File: config.mk
export PLATFORM = asap7
export DESIGN_NAME = event_timestamp
export DESIGN_NICKNAME = d
export VERILOG_FILES = /design/src/rtl/event_timestamp.sv
export SDC_FILE = /design/constraint.sdc
export NUM_CORES = 1
export LEC_CHECK = 0
export ABC_AREA = 0
export BUFFER_PORTS_ARGS = -buffer_cell BUFx2_ASAP7_75t_R
export CAP_MARGIN = 20
export CORE_ASPECT_RATIO = 2
export CORE_MARGIN = 1.2
export CORE_UTILIZATION = 45
export CORNER = BC
export CTS_CLUSTER_SIZE = 8
export DETAILED_ROUTE_END_ITERATION = 10
export PLACE_DENSITY_LB_ADDON = 0.3
export SLEW_MARGIN = 0
export SYNTH_ARGS = -nofsm -noshare
export SYNTH_HDL_FRONTEND = slang
export SYNTH_SLANG_ARGS = --single-unit
File: constraint.sdc
# times in ps, capacitances in fF
create_clock -name clk -period 650 [get_ports clk]
set_clock_uncertainty 5 [all_clocks]
set_input_delay 65 -clock clk [delete_from_list [all_inputs] [get_ports clk]]
set_output_delay 65 -clock clk [all_outputs]
set_load 1 [all_outputs]
File: src/rtl/event_timestamp.sv
// rtl/event_timestamp.sv - event time-stamping against the timer count with epoch extension
// Synchronised event edges capture {epoch, count} into a stamp FIFO for the readout logic.
module event_timestamp #(
  parameter int EPOCH_W    = 8,
  parameter int DEPTH_LOG2 = 4
) (
  input  logic                  clk,
  input  logic                  rst,
  input  logic [27:0]           count,
  input  logic                  tclr,
  input  logic                  evt_in,
  input  logic                  evt_ena,
  input  logic                  rd_en,
  input  logic                  ovf_clr,
  output logic [EPOCH_W+27:0]   rd_data,
  output logic                  rd_valid,
  output logic                  empty,
  output logic                  full,
  output logic [DEPTH_LOG2:0]   level,
  output logic                  overflow
);
  localparam int SW    = EPOCH_W + 28;
  localparam int DEPTH = 1 << DEPTH_LOG2;
  localparam logic [EPOCH_W-1:0] EPOCH_ONE = {{(EPOCH_W-1){1'b0}}, 1'b1};

  logic                sync1, sync2, sync3;
  logic [27:0]         count_d;
  logic                tclr_d;
  logic [EPOCH_W-1:0]  epoch;
  logic [EPOCH_W-1:0]  epoch_stamp;
  logic [SW-1:0]       mem [DEPTH];
  logic [DEPTH_LOG2:0] wptr, rptr, wptr_nxt, rptr_nxt;
  logic                evt_rise, push_req, wrap, do_push, do_pop, lost;

  assign evt_rise = sync2 & ~sync3;
  assign push_req = evt_rise & evt_ena;

  // A wrap next to a clear is the clear itself, not a timer roll-over.
  assign wrap        = count_d[27] & ~count[27] & ~tclr & ~tclr_d;
  assign epoch_stamp = wrap ? epoch + EPOCH_ONE : epoch;

  // A full FIFO still accepts a push when a pop frees a slot on the same edge.
  assign do_pop   = rd_en & ~empty;
  assign do_push  = push_req & (~full | do_pop);
  assign lost     = push_req & full & ~do_pop;
  assign wptr_nxt = wptr + {{DEPTH_LOG2{1'b0}}, do_push};
  assign rptr_nxt = rptr + {{DEPTH_LOG2{1'b0}}, do_pop};

  always_ff @(posedge clk or negedge rst) begin
    if (!rst) begin
      sync1    <= 1'b0;
      sync2    <= 1'b0;
      sync3    <= 1'b0;
      count_d  <= '0;
      tclr_d   <= 1'b0;
      epoch    <= '0;
      wptr     <= '0;
      rptr     <= '0;
      empty    <= 1'b1;
      full     <= 1'b0;
      level    <= '0;
      rd_valid <= 1'b0;
      rd_data  <= '0;
      overflow <= 1'b0;
    end else begin
      sync1    <= evt_in;
      sync2    <= sync1;
      sync3    <= sync2;
      count_d  <= count;
      tclr_d   <= tclr;
      epoch    <= tclr ? '0 : epoch_stamp;
      wptr     <= wptr_nxt;
      rptr     <= rptr_nxt;
      empty    <= (wptr_nxt == rptr_nxt);
      full     <= (wptr_nxt[DEPTH_LOG2] != rptr_nxt[DEPTH_LOG2]) &&
                  (wptr_nxt[DEPTH_LOG2-1:0] == rptr_nxt[DEPTH_LOG2-1:0]);
      level    <= wptr_nxt - rptr_nxt;
      rd_valid <= do_pop;
      if (do_pop) begin
        rd_data <= mem[rptr[DEPTH_LOG2-1:0]];
      end
      if (lost) begin
        overflow <= 1'b1;
      end else if (ovf_clr) begin
        overflow <= 1'b0;
      end
    end
  end

  // Storage carries no reset; only the pointers define what is valid.
  always_ff @(posedge clk) begin
    if (do_push) begin
      mem[wptr[DEPTH_LOG2-1:0]] <= {epoch_stamp, count};
    end
  end

endmodule

==> results_dict.tcl, run 1 <==
set metrics [dict create \
    numCtsBuffers 90 \
    grt_pass1_wl_mm 14.2 \
    path_clk_slew_ps 9 \
    crit_fanout 66 \
    use_m2_pct 20.7 \
    cts_setup_buffers 0 \
    final_common_cell "AO21x1" \
    maxCapViolations 0 \
    grt_use_m3_pct 23.5 \
    grt_pass1_vias 25200 \
    dp_cells 3600 \
    final_cells 3735 \
    cp.arrival_ps 503 \
    reg2reg_from "rptr[0]" \
    ant_nets 0 \
    synth.top_cell.area_share_pct 39.2 \
    busiest_layer "M3" \
    post_synth.cell_area_avg_um2 0.126 \
    ctsResizeCount 0 \
    grt_max_degree 96 \
    slew_headroom_pct 6.76 \
    portBuffers 79 \
    worstPathRequired_ps 709 \
    worstSkewPairLatency_ps 77 \
    ir_drop_v 0.00616 \
    critPathCaptureType "flip-flop" \
    viasPerCell 7.49 \
    rr_worst_depth 7 \
    ys_warn_count 1 \
    grt_usage_pct 10.1 \
    num_io_pins 80 \
    synthTopCellsByArea "DFFHQNx1 (39%), AO21x1 (12%), NOR2x1 (12%), OA211x2 (7.3%), DFFASRHQNx1 (6.0%)" \
    tritoncts "built" \
    tns_ps 0 \
    yosysSeqAreaShare_pct 45.3 \
    maxSlewViolCount 0 \
    std_cell_rows 160 \
    finalHoldViolCount 0 \
    dpl.hpwl_mm 5.46 \
    min_period_ps 444 \
    die_w_um 24.2 \
    drc 0 \
    via_count 28000 \
    period_share_pct 68.3 \
    dieArea_um2 1110 \
    drt_iter0_drc 542 \
    num_antenna_cells 0 \
    fin_nets 3415 \
    gp_congestion 0.542 \
    status "completed" \
    critPathKind "reg -> reg" \
    critPathLaunchType "flip-flop" \
    power.density_nw_per_um2 18900 \
    fmax_mhz 2250 \
    wl_per_cell_um 2.54 \
    synthFlopType "DFFHQNx1" \
    setup_viol 0 \
    cts_hold_buf 6 \
    synth_cells 3388 \
    grt.overflow.total 0 \
    core-area_um2 940 \
    ys_seq_elements 644 \
    clock_sink_count 644 \
    tightest_slew_ps 298 \
    htree_num_levels 3 \
    netlist_area_um2 428 \
    hp-class "in -> async" \
    p_total_mw 8.93 \
    root_buffer "BUFx16f" \
    ys_async_sr_fraction_pct 10.6 \
    rsz0062_at_grt "false" \
    place_ws_ps 227 \
    start_util_pct 45.5 \
    finalWorstSetupSlack_ps 206 \
    m4_usage_pct 2.23 \
    crit_start "rptr[0]" \
    area_delta_synth_final_pct 10.2 \
    yosysTopAreaCell "DFFHQNx1" \
    cts.path.max_buffers 3 \
    wl_mm 9.50 \
    synth.distinct_cells 31 \
    mostFrequentLayoutCells "AO21x1 (603), NOR2x1 (578), DFFHQNx1 (576)" \
    die_h_um 46.0 \
    p_leak_nw 294 \
    drive_above_1_share_pct 19.9 \
    drtPass1Iterations 4 \
]
==> kinds of logic after synthesis <==
group	after synthesis	share of synthesized area (%)
adders and majority gates	4	0.157
AOI/OAI and AO/OA	955	21.7
buffers and inverters	618	8.48
xor gates and xnor gates	28	1.05
and+or+nand+nor	1138	23.3
other	1	0.0102
DFF	644	45.3
==> registers in the layout, indices dropped and copies added (netlist names), 5 cells and up <==
register  count
mem         576
rd_data      36
epoch         8
level         5
rptr          5
wptr          5
==> Yosys cell counts, drive strengths merged, types with 2 or more instances <==
cell type,number
DFFASRHQN,68
BUF,296
AO21,612
NOR2,578
XNOR2,17
AND3,70
AND2,53
OA21,49
OR3,160
DFFHQN,576
NAND2,259
AND4,5
FA,2
MAJ,2
OA211,269
OR2,4
OR4,7
INV,322
XOR2,11
OAI21,23
==> layer usage <==
metal	up-vias	wire, um
M1	11000	-
M2	15700	3360
M3	1165	5250
M4	187	650
M5	0	241
M6	0	0
M7	-	0
==> where the power goes <==
part,switching (mW),internal (mW),total [mW],leakage (nW)
registers,0.482,2.64,3.12,87.1
clock network,0.688,1.91,2.60,43.0
logic,1.40,1.81,3.21,164
total,2.57,6.35,8.93,294
==> critical path, stage by stage (launching register included) <==
cell and delay (ps):
DFFASRHQNx1 121, INVx3 87, BUFx3 58, OA211x2 52, OR3x1 21, AND3x1 14, OR3x1 21, OA21x2 14
==> through the flow <==
step,instance area (um2),util (%),hold WS [ps]
2_1_floorplan,431,-,25.8
6_report,472,50.2,4.88
4_1_cts,472,50.2,0.540
3_5_place_dp,429,45.6,27.3
5_1_grt,472,50.2,0.320
3_3_place_gp,429,45.6,26.7
==> path summary, 6_finish.rpt <==
| check | endpoint | slack, ps |
|---|---|---|
| setup / recovery | rd_data[23] | 206 |
| hold / removal | sync1 | 5 |
| setup reg to reg | rd_data[23] | 206 |
| hold reg to reg | sync2 | 25 |
| max in group asynchronous | empty | 514 |
| min in group clk | sync1 | 8 |
==> cell type report <==
type,count,area (um2)
Clock buffer,126,42.0
Clock inverter,3,0.365
Fill cell,4783,469
Inverter,322,14.1
Multi-Input combinational cell,2125,198
Sequential cell,644,194
Tap cell,320,9.33
Tie cell,68,2.97
Timing Repair Buffer,127,10.7
(Power assumes the default switching activity.)
==> run 2: changes to the inputs <==
==> constraint.sdc (replaced) <==
# times in ps, capacitances in fF
create_clock -name clk -period 450 [get_ports clk]
set_clock_uncertainty 5 [all_clocks]
set_input_delay 45 -clock clk [delete_from_list [all_inputs] [get_ports clk]]
set_output_delay 45 -clock clk [all_outputs]
set_load 1 [all_outputs]
==> run 2 against run 1 <==
- total power is 44% higher
- combinational power grew 45%
- design area increased by 1.6%
- worst hold slack better by 2.8 ps
- non-clock buffer count rose by 76
- clock-buffer cell count down 10
==> results_dict.tcl, run 2 (synthesis gave the netlist of run 1 again) <==
set metrics [dict create \
    placed_area_um2 432 \
    tritoncts "built" \
    p_comb_share_pct 36.2 \
    period_share_pct 77.1 \
    num_io_pins 80 \
    final_cell_area_um2 479 \
    clkPwrFrac_pct 29.1 \
    ir_drop_v 0.0111 \
    critPathKind "reg -> reg" \
    cp_cell_sequence "BUFx6f, OA211x2, OR3x1, AND3x1, OR3x1, OA21x2" \
    power.density_nw_per_um2 26900 \
    core-area_um2 940 \
    p_seq_share_pct 34.7 \
    dp_cells 3636 \
    std_cell_rows 160 \
    cp.arrival_ps 405 \
    via_count 28000 \
    drc 0 \
    rr_worst_depth 6 \
    final_cells 3805 \
    dieArea_um2 1110 \
    timing.rr.end "rd_data[14]" \
    drt_iter0_drc 645 \
    ant_nets 0 \
    p_leak_nw 300 \
    grt_pass1_vias 25500 \
    maxSlewViolCount 0 \
    fmax_mhz 2880 \
    ctsResizeCount 0 \
    rrSetupSlack_ps 103 \
    swShare_pct 29.1 \
    hp-class "in -> async" \
    critPathCaptureType "flip-flop" \
    crit_top_cell "OR3x1" \
    die_h_um 46.0 \
    htree_num_levels 3 \
    gp_congestion 0.547 \
    area_delta_synth_final_pct 11.9 \
    grt_usage_pct 9.71 \
    min_period_ps 347 \
    rsz0062_at_grt "false" \
    setup_viol 0 \
    root_buffer "BUFx16f" \
    tns_ps 0 \
    wl_mm 9.08 \
    mostFrequentLayoutCells "AO21x1 (603), NOR2x1 (578), DFFHQNx1 (576)" \
    start_util_pct 45.5 \
    fin_nets 3491 \
    maxCapViolations 0 \
    slowest_stage "OA211x2" \
    slew_headroom_pct 11.1 \
    crit_fanout 107 \
    cts.path.max_buffers 3 \
    largest_register_ff_count 576 \
    viasPerCell 7.35 \
    cpLargestDelayFamily "compound AO/OA/AOI/OAI gates" \
    power.switching_mw 3.75 \
    critPathLaunchType "flip-flop" \
    finalHoldViolCount 0 \
    grt_max_degree 108 \
    cts_hold_buf 46 \
    numCtsBuffers 90 \
    num_antenna_cells 0 \
    clock_sink_count 644 \
    tightest_slew_ps 285 \
    grt.overflow.total 0 \
    drtPass1Iterations 4 \
    final_common_cell "AO21x1" \
    p_int_mw 9.15 \
    cts_setup_buffers 0 \
    worstPathRequired_ps 508 \
    worstSkewPairLatency_ps 78 \
    drive_above_1_share_pct 21.5 \
    reg2reg_from "rptr[0]" \
    path_clk_slew_ps 9 \
    worst-path-buf-inv 1 \
    grt_pass1_wl_mm 13.8 \
    cpPeakStageDelay_ps 87 \
    portBuffers 79 \
    dpl.hpwl_mm 5.35 \
    wl_per_cell_um 2.39 \
    die_w_um 24.2 \
    status "completed" \
]
run 2: worst min-delay path: cells and delay by family:
kind	cells	cell delay (ps)
buffers and inverters	3	45
run 2: how the worst max path moves through the flow:
| stage | from | end | slack, ps | depth (start not counted) |
|---|---|---|---|---|
| 4_1_cts | rptr[0] | rd_data[14] | 139 | 6 |
| 3_5_place_dp | rd_en | mem[11][14] | 142 | 8 |
| 6_report | rptr[0] | rd_data[14] | 103 | 6 |
| 3_3_place_gp | rd_en | mem[2][14] | 145 | 8 |
| 2_1_floorplan | rptr[1] | level[3] | 143 | 11 |
| 5_1_grt | rptr[0] | rd_data[14] | 100 | 6 |
run 2: routing by layer:
metal | global-route usage, % | up-vias | part of all wire (%) | wire (um)
M7 | 0 | - | 0 | 0
M6 | 0 | 0 | 0 | 0
M5 | 1.94 | 0 | 2.2 | 198
M4 | 1.97 | 189 | 6.8 | 615
M3 | 22.4 | 1066 | 54 | 4930
M2 | 20.4 | 15600 | 37 | 3330
M1 | - | 11100 | - | -
run 2: metrics by stage:
stage | util [%] | hold slack (ps) | power [mW] | setup slack, ps
after floorplan | - | 14.2 | 8.64 | 143
after global placement | 46.0 | 26.1 | 9.13 | 145
after detailed placement | 46.0 | 26.5 | 9.15 | 142
after CTS | 50.9 | 1.56 | 12.9 | 139
after global routing | 50.9 | 5.70 | 13.3 | 99.7
final | 50.9 | 7.67 | 12.9 | 103
run 2: power groups by stage:
stage	Combinational, mW	Clock, mW	Sequential (mW)
after floorplan	4.19	0	4.45
after global placement	4.60	0	4.54
after detailed placement	4.62	0	4.53
after CTS	4.65	3.78	4.48
after global routing	4.88	3.86	4.53
final	4.66	3.75	4.48
run 2: final cells by class:
class                      count  area, um2
clock buffer                 116       40.6
clock inverter                 7       2.58
fill                        4747        461
inverter                     322       14.1
multi-input combinational   2125        198
sequential                   644        194
tap                          320       9.33
tie                           68       2.97
timing repair buffer         203       17.3
==> run 3: changes to the inputs <==
--- a/config.mk
+++ b/config.mk
@@ -5,7 +5,7 @@
 export SDC_FILE = /design/constraint.sdc
 export NUM_CORES = 1
 export LEC_CHECK = 0
-export ABC_AREA = 0
+export ABC_AREA = 1
 export BUFFER_PORTS_ARGS = -buffer_cell BUFx2_ASAP7_75t_R
 export CAP_MARGIN = 20
 export CORE_ASPECT_RATIO = 2
==> constraint.sdc (replaced) <==
# times in ps, capacitances in fF
create_clock -name clk -period 340 [get_ports clk]
set_clock_uncertainty 5 [all_clocks]
set_input_delay 34 -clock clk [delete_from_list [all_inputs] [get_ports clk]]
set_output_delay 34 -clock clk [all_outputs]
set_load 1 [all_outputs]
==> run 3 against run 2 <==
- maximum frequency up 15%
- combinational power up 38%
- design area up 0.29%
- critical endpoint is now mem[6][34]
- cell count down 1.8%
==> results_dict.tcl, run 3 <==
set metrics [dict create \
    maxSlewViolCount 0 \
    multi_input_area_um2 198 \
    slew_headroom_pct 27.8 \
    root_buffer "BUFx16f" \
    p_leak_nw 291 \
    synth_cells 3215 \
    status "completed" \
    setup_viol 0 \
    dieArea_um2 1100 \
    netlist_area_um2 420 \
    rsz0062_at_grt "false" \
    worstPathRequired_ps 389 \
    drt_iter0_drc 555 \
    ys_seq_elements 644 \
    ant_nets 0 \
    area_delta_synth_final_pct 14.3 \
    post_synth.cell_area_avg_um2 0.131 \
    fill_cells 4712 \
    fmax_mhz 3300 \
    ys_warn_count 1 \
    critPathCapture "mem[6][34]" \
    drc 0 \
    synthTopCellsByArea "DFFHQNx1 (40%), AO21x1 (20%), NOR2x1 (11%), DFFASRHQNx1 (6.1%), BUFx2 (4.6%)" \
    hp-class "in -> reg" \
    synth.top_cell.area_share_pct 40.0 \
    critPathCaptureType "flip-flop" \
    reg2reg_from "empty" \
    gp_congestion 0.565 \
    start_util_pct 45.4 \
    yosysTopAreaCell "DFFHQNx1" \
    num_antenna_cells 0 \
    synth.distinct_cells 38 \
    m4WireLength_um 890 \
    ir_drop_v 0.0110 \
    viasPerCell 7.79 \
    die_w_um 24.0 \
    portBuffers 79 \
    seqCellArea_um2 194 \
    dpl.hpwl_mm 6.34 \
    tightest_slew_ps 231 \
    critPathLaunchType "flip-flop" \
    timing.rr.end "mem[6][34]" \
    drive_above_1_share_pct 20.5 \
    grt_usage_pct 11.3 \
    finalHoldViolCount 0 \
    yosys-top-cells-count "AO21x1 (969), DFFHQNx1 (576), NOR2x1 (515)" \
    numCtsBuffers 90 \
    mostFrequentLayoutCells "AO21x1 (969), DFFHQNx1 (576), NOR2x1 (514)" \
    slowest_stage "DFFASRHQNx1" \
    maxCapViolations 0 \
    yosysSeqAreaShare_pct 46.1 \
    ctsResizeCount 0 \
    crit_start "empty" \
    yosysMostFrequentCell "AO21x1" \
    grt.overflow.total 0 \
    std_cell_rows 159 \
    path_clk_slew_ps 9 \
    cts.path.max_buffers 3 \
    final_common_cell "AO21x1" \
    grt_pass1_vias 26200 \
    die_h_um 45.6 \
    wl_m2_mm 3.79 \
    cp_cell_sequence "AOI21x1, NOR2x1, AND3x1, AND2x2, INVx1, AND2x2, AOI21x1" \
    crit_fanout 19 \
    cpPeakStageDelay_ps 52 \
    critPathKind "reg -> reg" \
    period_share_pct 89.1 \
    drtPass1Iterations 4 \
    synthFlopType "DFFHQNx1" \
    grt_pass1_wl_mm 15.5 \
    htree_num_levels 3 \
    rr_worst_depth 7 \
    tns_ps 0 \
    ys_async_sr_fraction_pct 10.6 \
    wl_per_cell_um 2.81 \
    power.density_nw_per_um2 36200 \
    worstSkewPairLatency_ps 76 \
    core-area_um2 925 \
    tritoncts "built" \
    via_count 29100 \
    min_period_ps 303 \
    clock_sink_count 644 \
    fin_nets 3417 \
    route.m3.wl_mm 5.58 \
    cp.arrival_ps 352 \
    rrSetupSlack_ps 37 \
    hold_slack_ps 7.08 \
    largest_register_ff_count 576 \
    grt_max_degree 142 \
    num_io_pins 80 \
    wl_mm 10.5 \
]
run 3: cell count changes in the layout (fill, tap and decap cells not counted), sizes merged, moves of 98 or more:
cell,before,now
OA21,49,163
NAND2,259,92
BUF,319,417
OA211,269,19
INV,323,173
AO21,612,969
OR3,160,1
run 3: repair_timing:
action	in CTS	in global routing
hold endpoints to repair	482	0
setup buffers	0	0
hold buffers	109	0
run 3: cell families after synthesis:
group | after synthesis | synth area share [%]
adders and majority gates | 2 | 0.0971
AOI/OAI and AO/OA | 1331 | 29.9
other | 1 | 0.0104
DFF | 644 | 46.1
buffers and inverters | 454 | 6.87
xor gates and xnor gates | 20 | 0.763
and+or+nand+nor | 763 | 16.2
run 3: power by group:
| part | leakage [nW] | total (mW) | switching [mW] | internal [mW] |
|---|---|---|---|---|
| Sequential | 88.3 | 5.96 | 0.864 | 5.10 |
| Clock | 43.2 | 4.99 | 1.35 | 3.64 |
| Combinational | 160 | 6.45 | 3.02 | 3.43 |
run 3: worst min-delay path by stage:
stage	from	endpoint	slack [ps]	depth (start not counted)
2_1_floorplan	rst	empty	3	0
3_3_place_gp	sync1	sync2	28	1
3_5_place_dp	sync1	sync2	27	1
4_1_cts	count[22]	mem[12][22]	0.03	5
5_1_grt	count[8]	mem[4][8]	5	5
6_report	evt_ena	overflow	7	5
run 3: metrics by stage:
stage,cell area [um2],utilization (%),instances,setup slack (ps),power [mW]
2_1_floorplan,423,-,3282,104,11.5
3_5_place_dp,429,46.4,3497,53.6,12.4
5_1_grt,480,51.9,3738,31.6,17.9
4_1_cts,480,51.9,3738,35.2,17.4
3_3_place_gp,429,46.4,3497,59.3,12.4
6_report,480,51.9,3738,37.0,17.4
run 3: layout make-up:
type | count | share of cell area (%)
clock buffers | 126 | 8.68
clock inverters | 6 | 0.276
inverters | 169 | 1.58
multi-input cells | 2116 | 41.2
flip-flops and latches | 644 | 40.3
well taps | 318 | 1.93
tie cells | 68 | 0.619
repair buffers | 291 | 5.40
run 3: metal layers:
metal / vias up / part of all wire, % / track usage (%)
M1: 11000 / - / -
M2: 16300 / 36 / 24.8
M3: 1577 / 53 / 25.1
M4: 197 / 8.5 / 2.11
M5: 2 / 2.4 / 2.31
M6: 0 / 0 / 0
M7: - / 0 / 0
run 3: worst max-delay path, delay by kind of cell (launching register included):
family	cells	cell delay [ps]
AO/OA/AOI/OAI	2	28
flip-flops	1	52
buffers and inverters	1	42
AND/OR/NAND/NOR	4	145
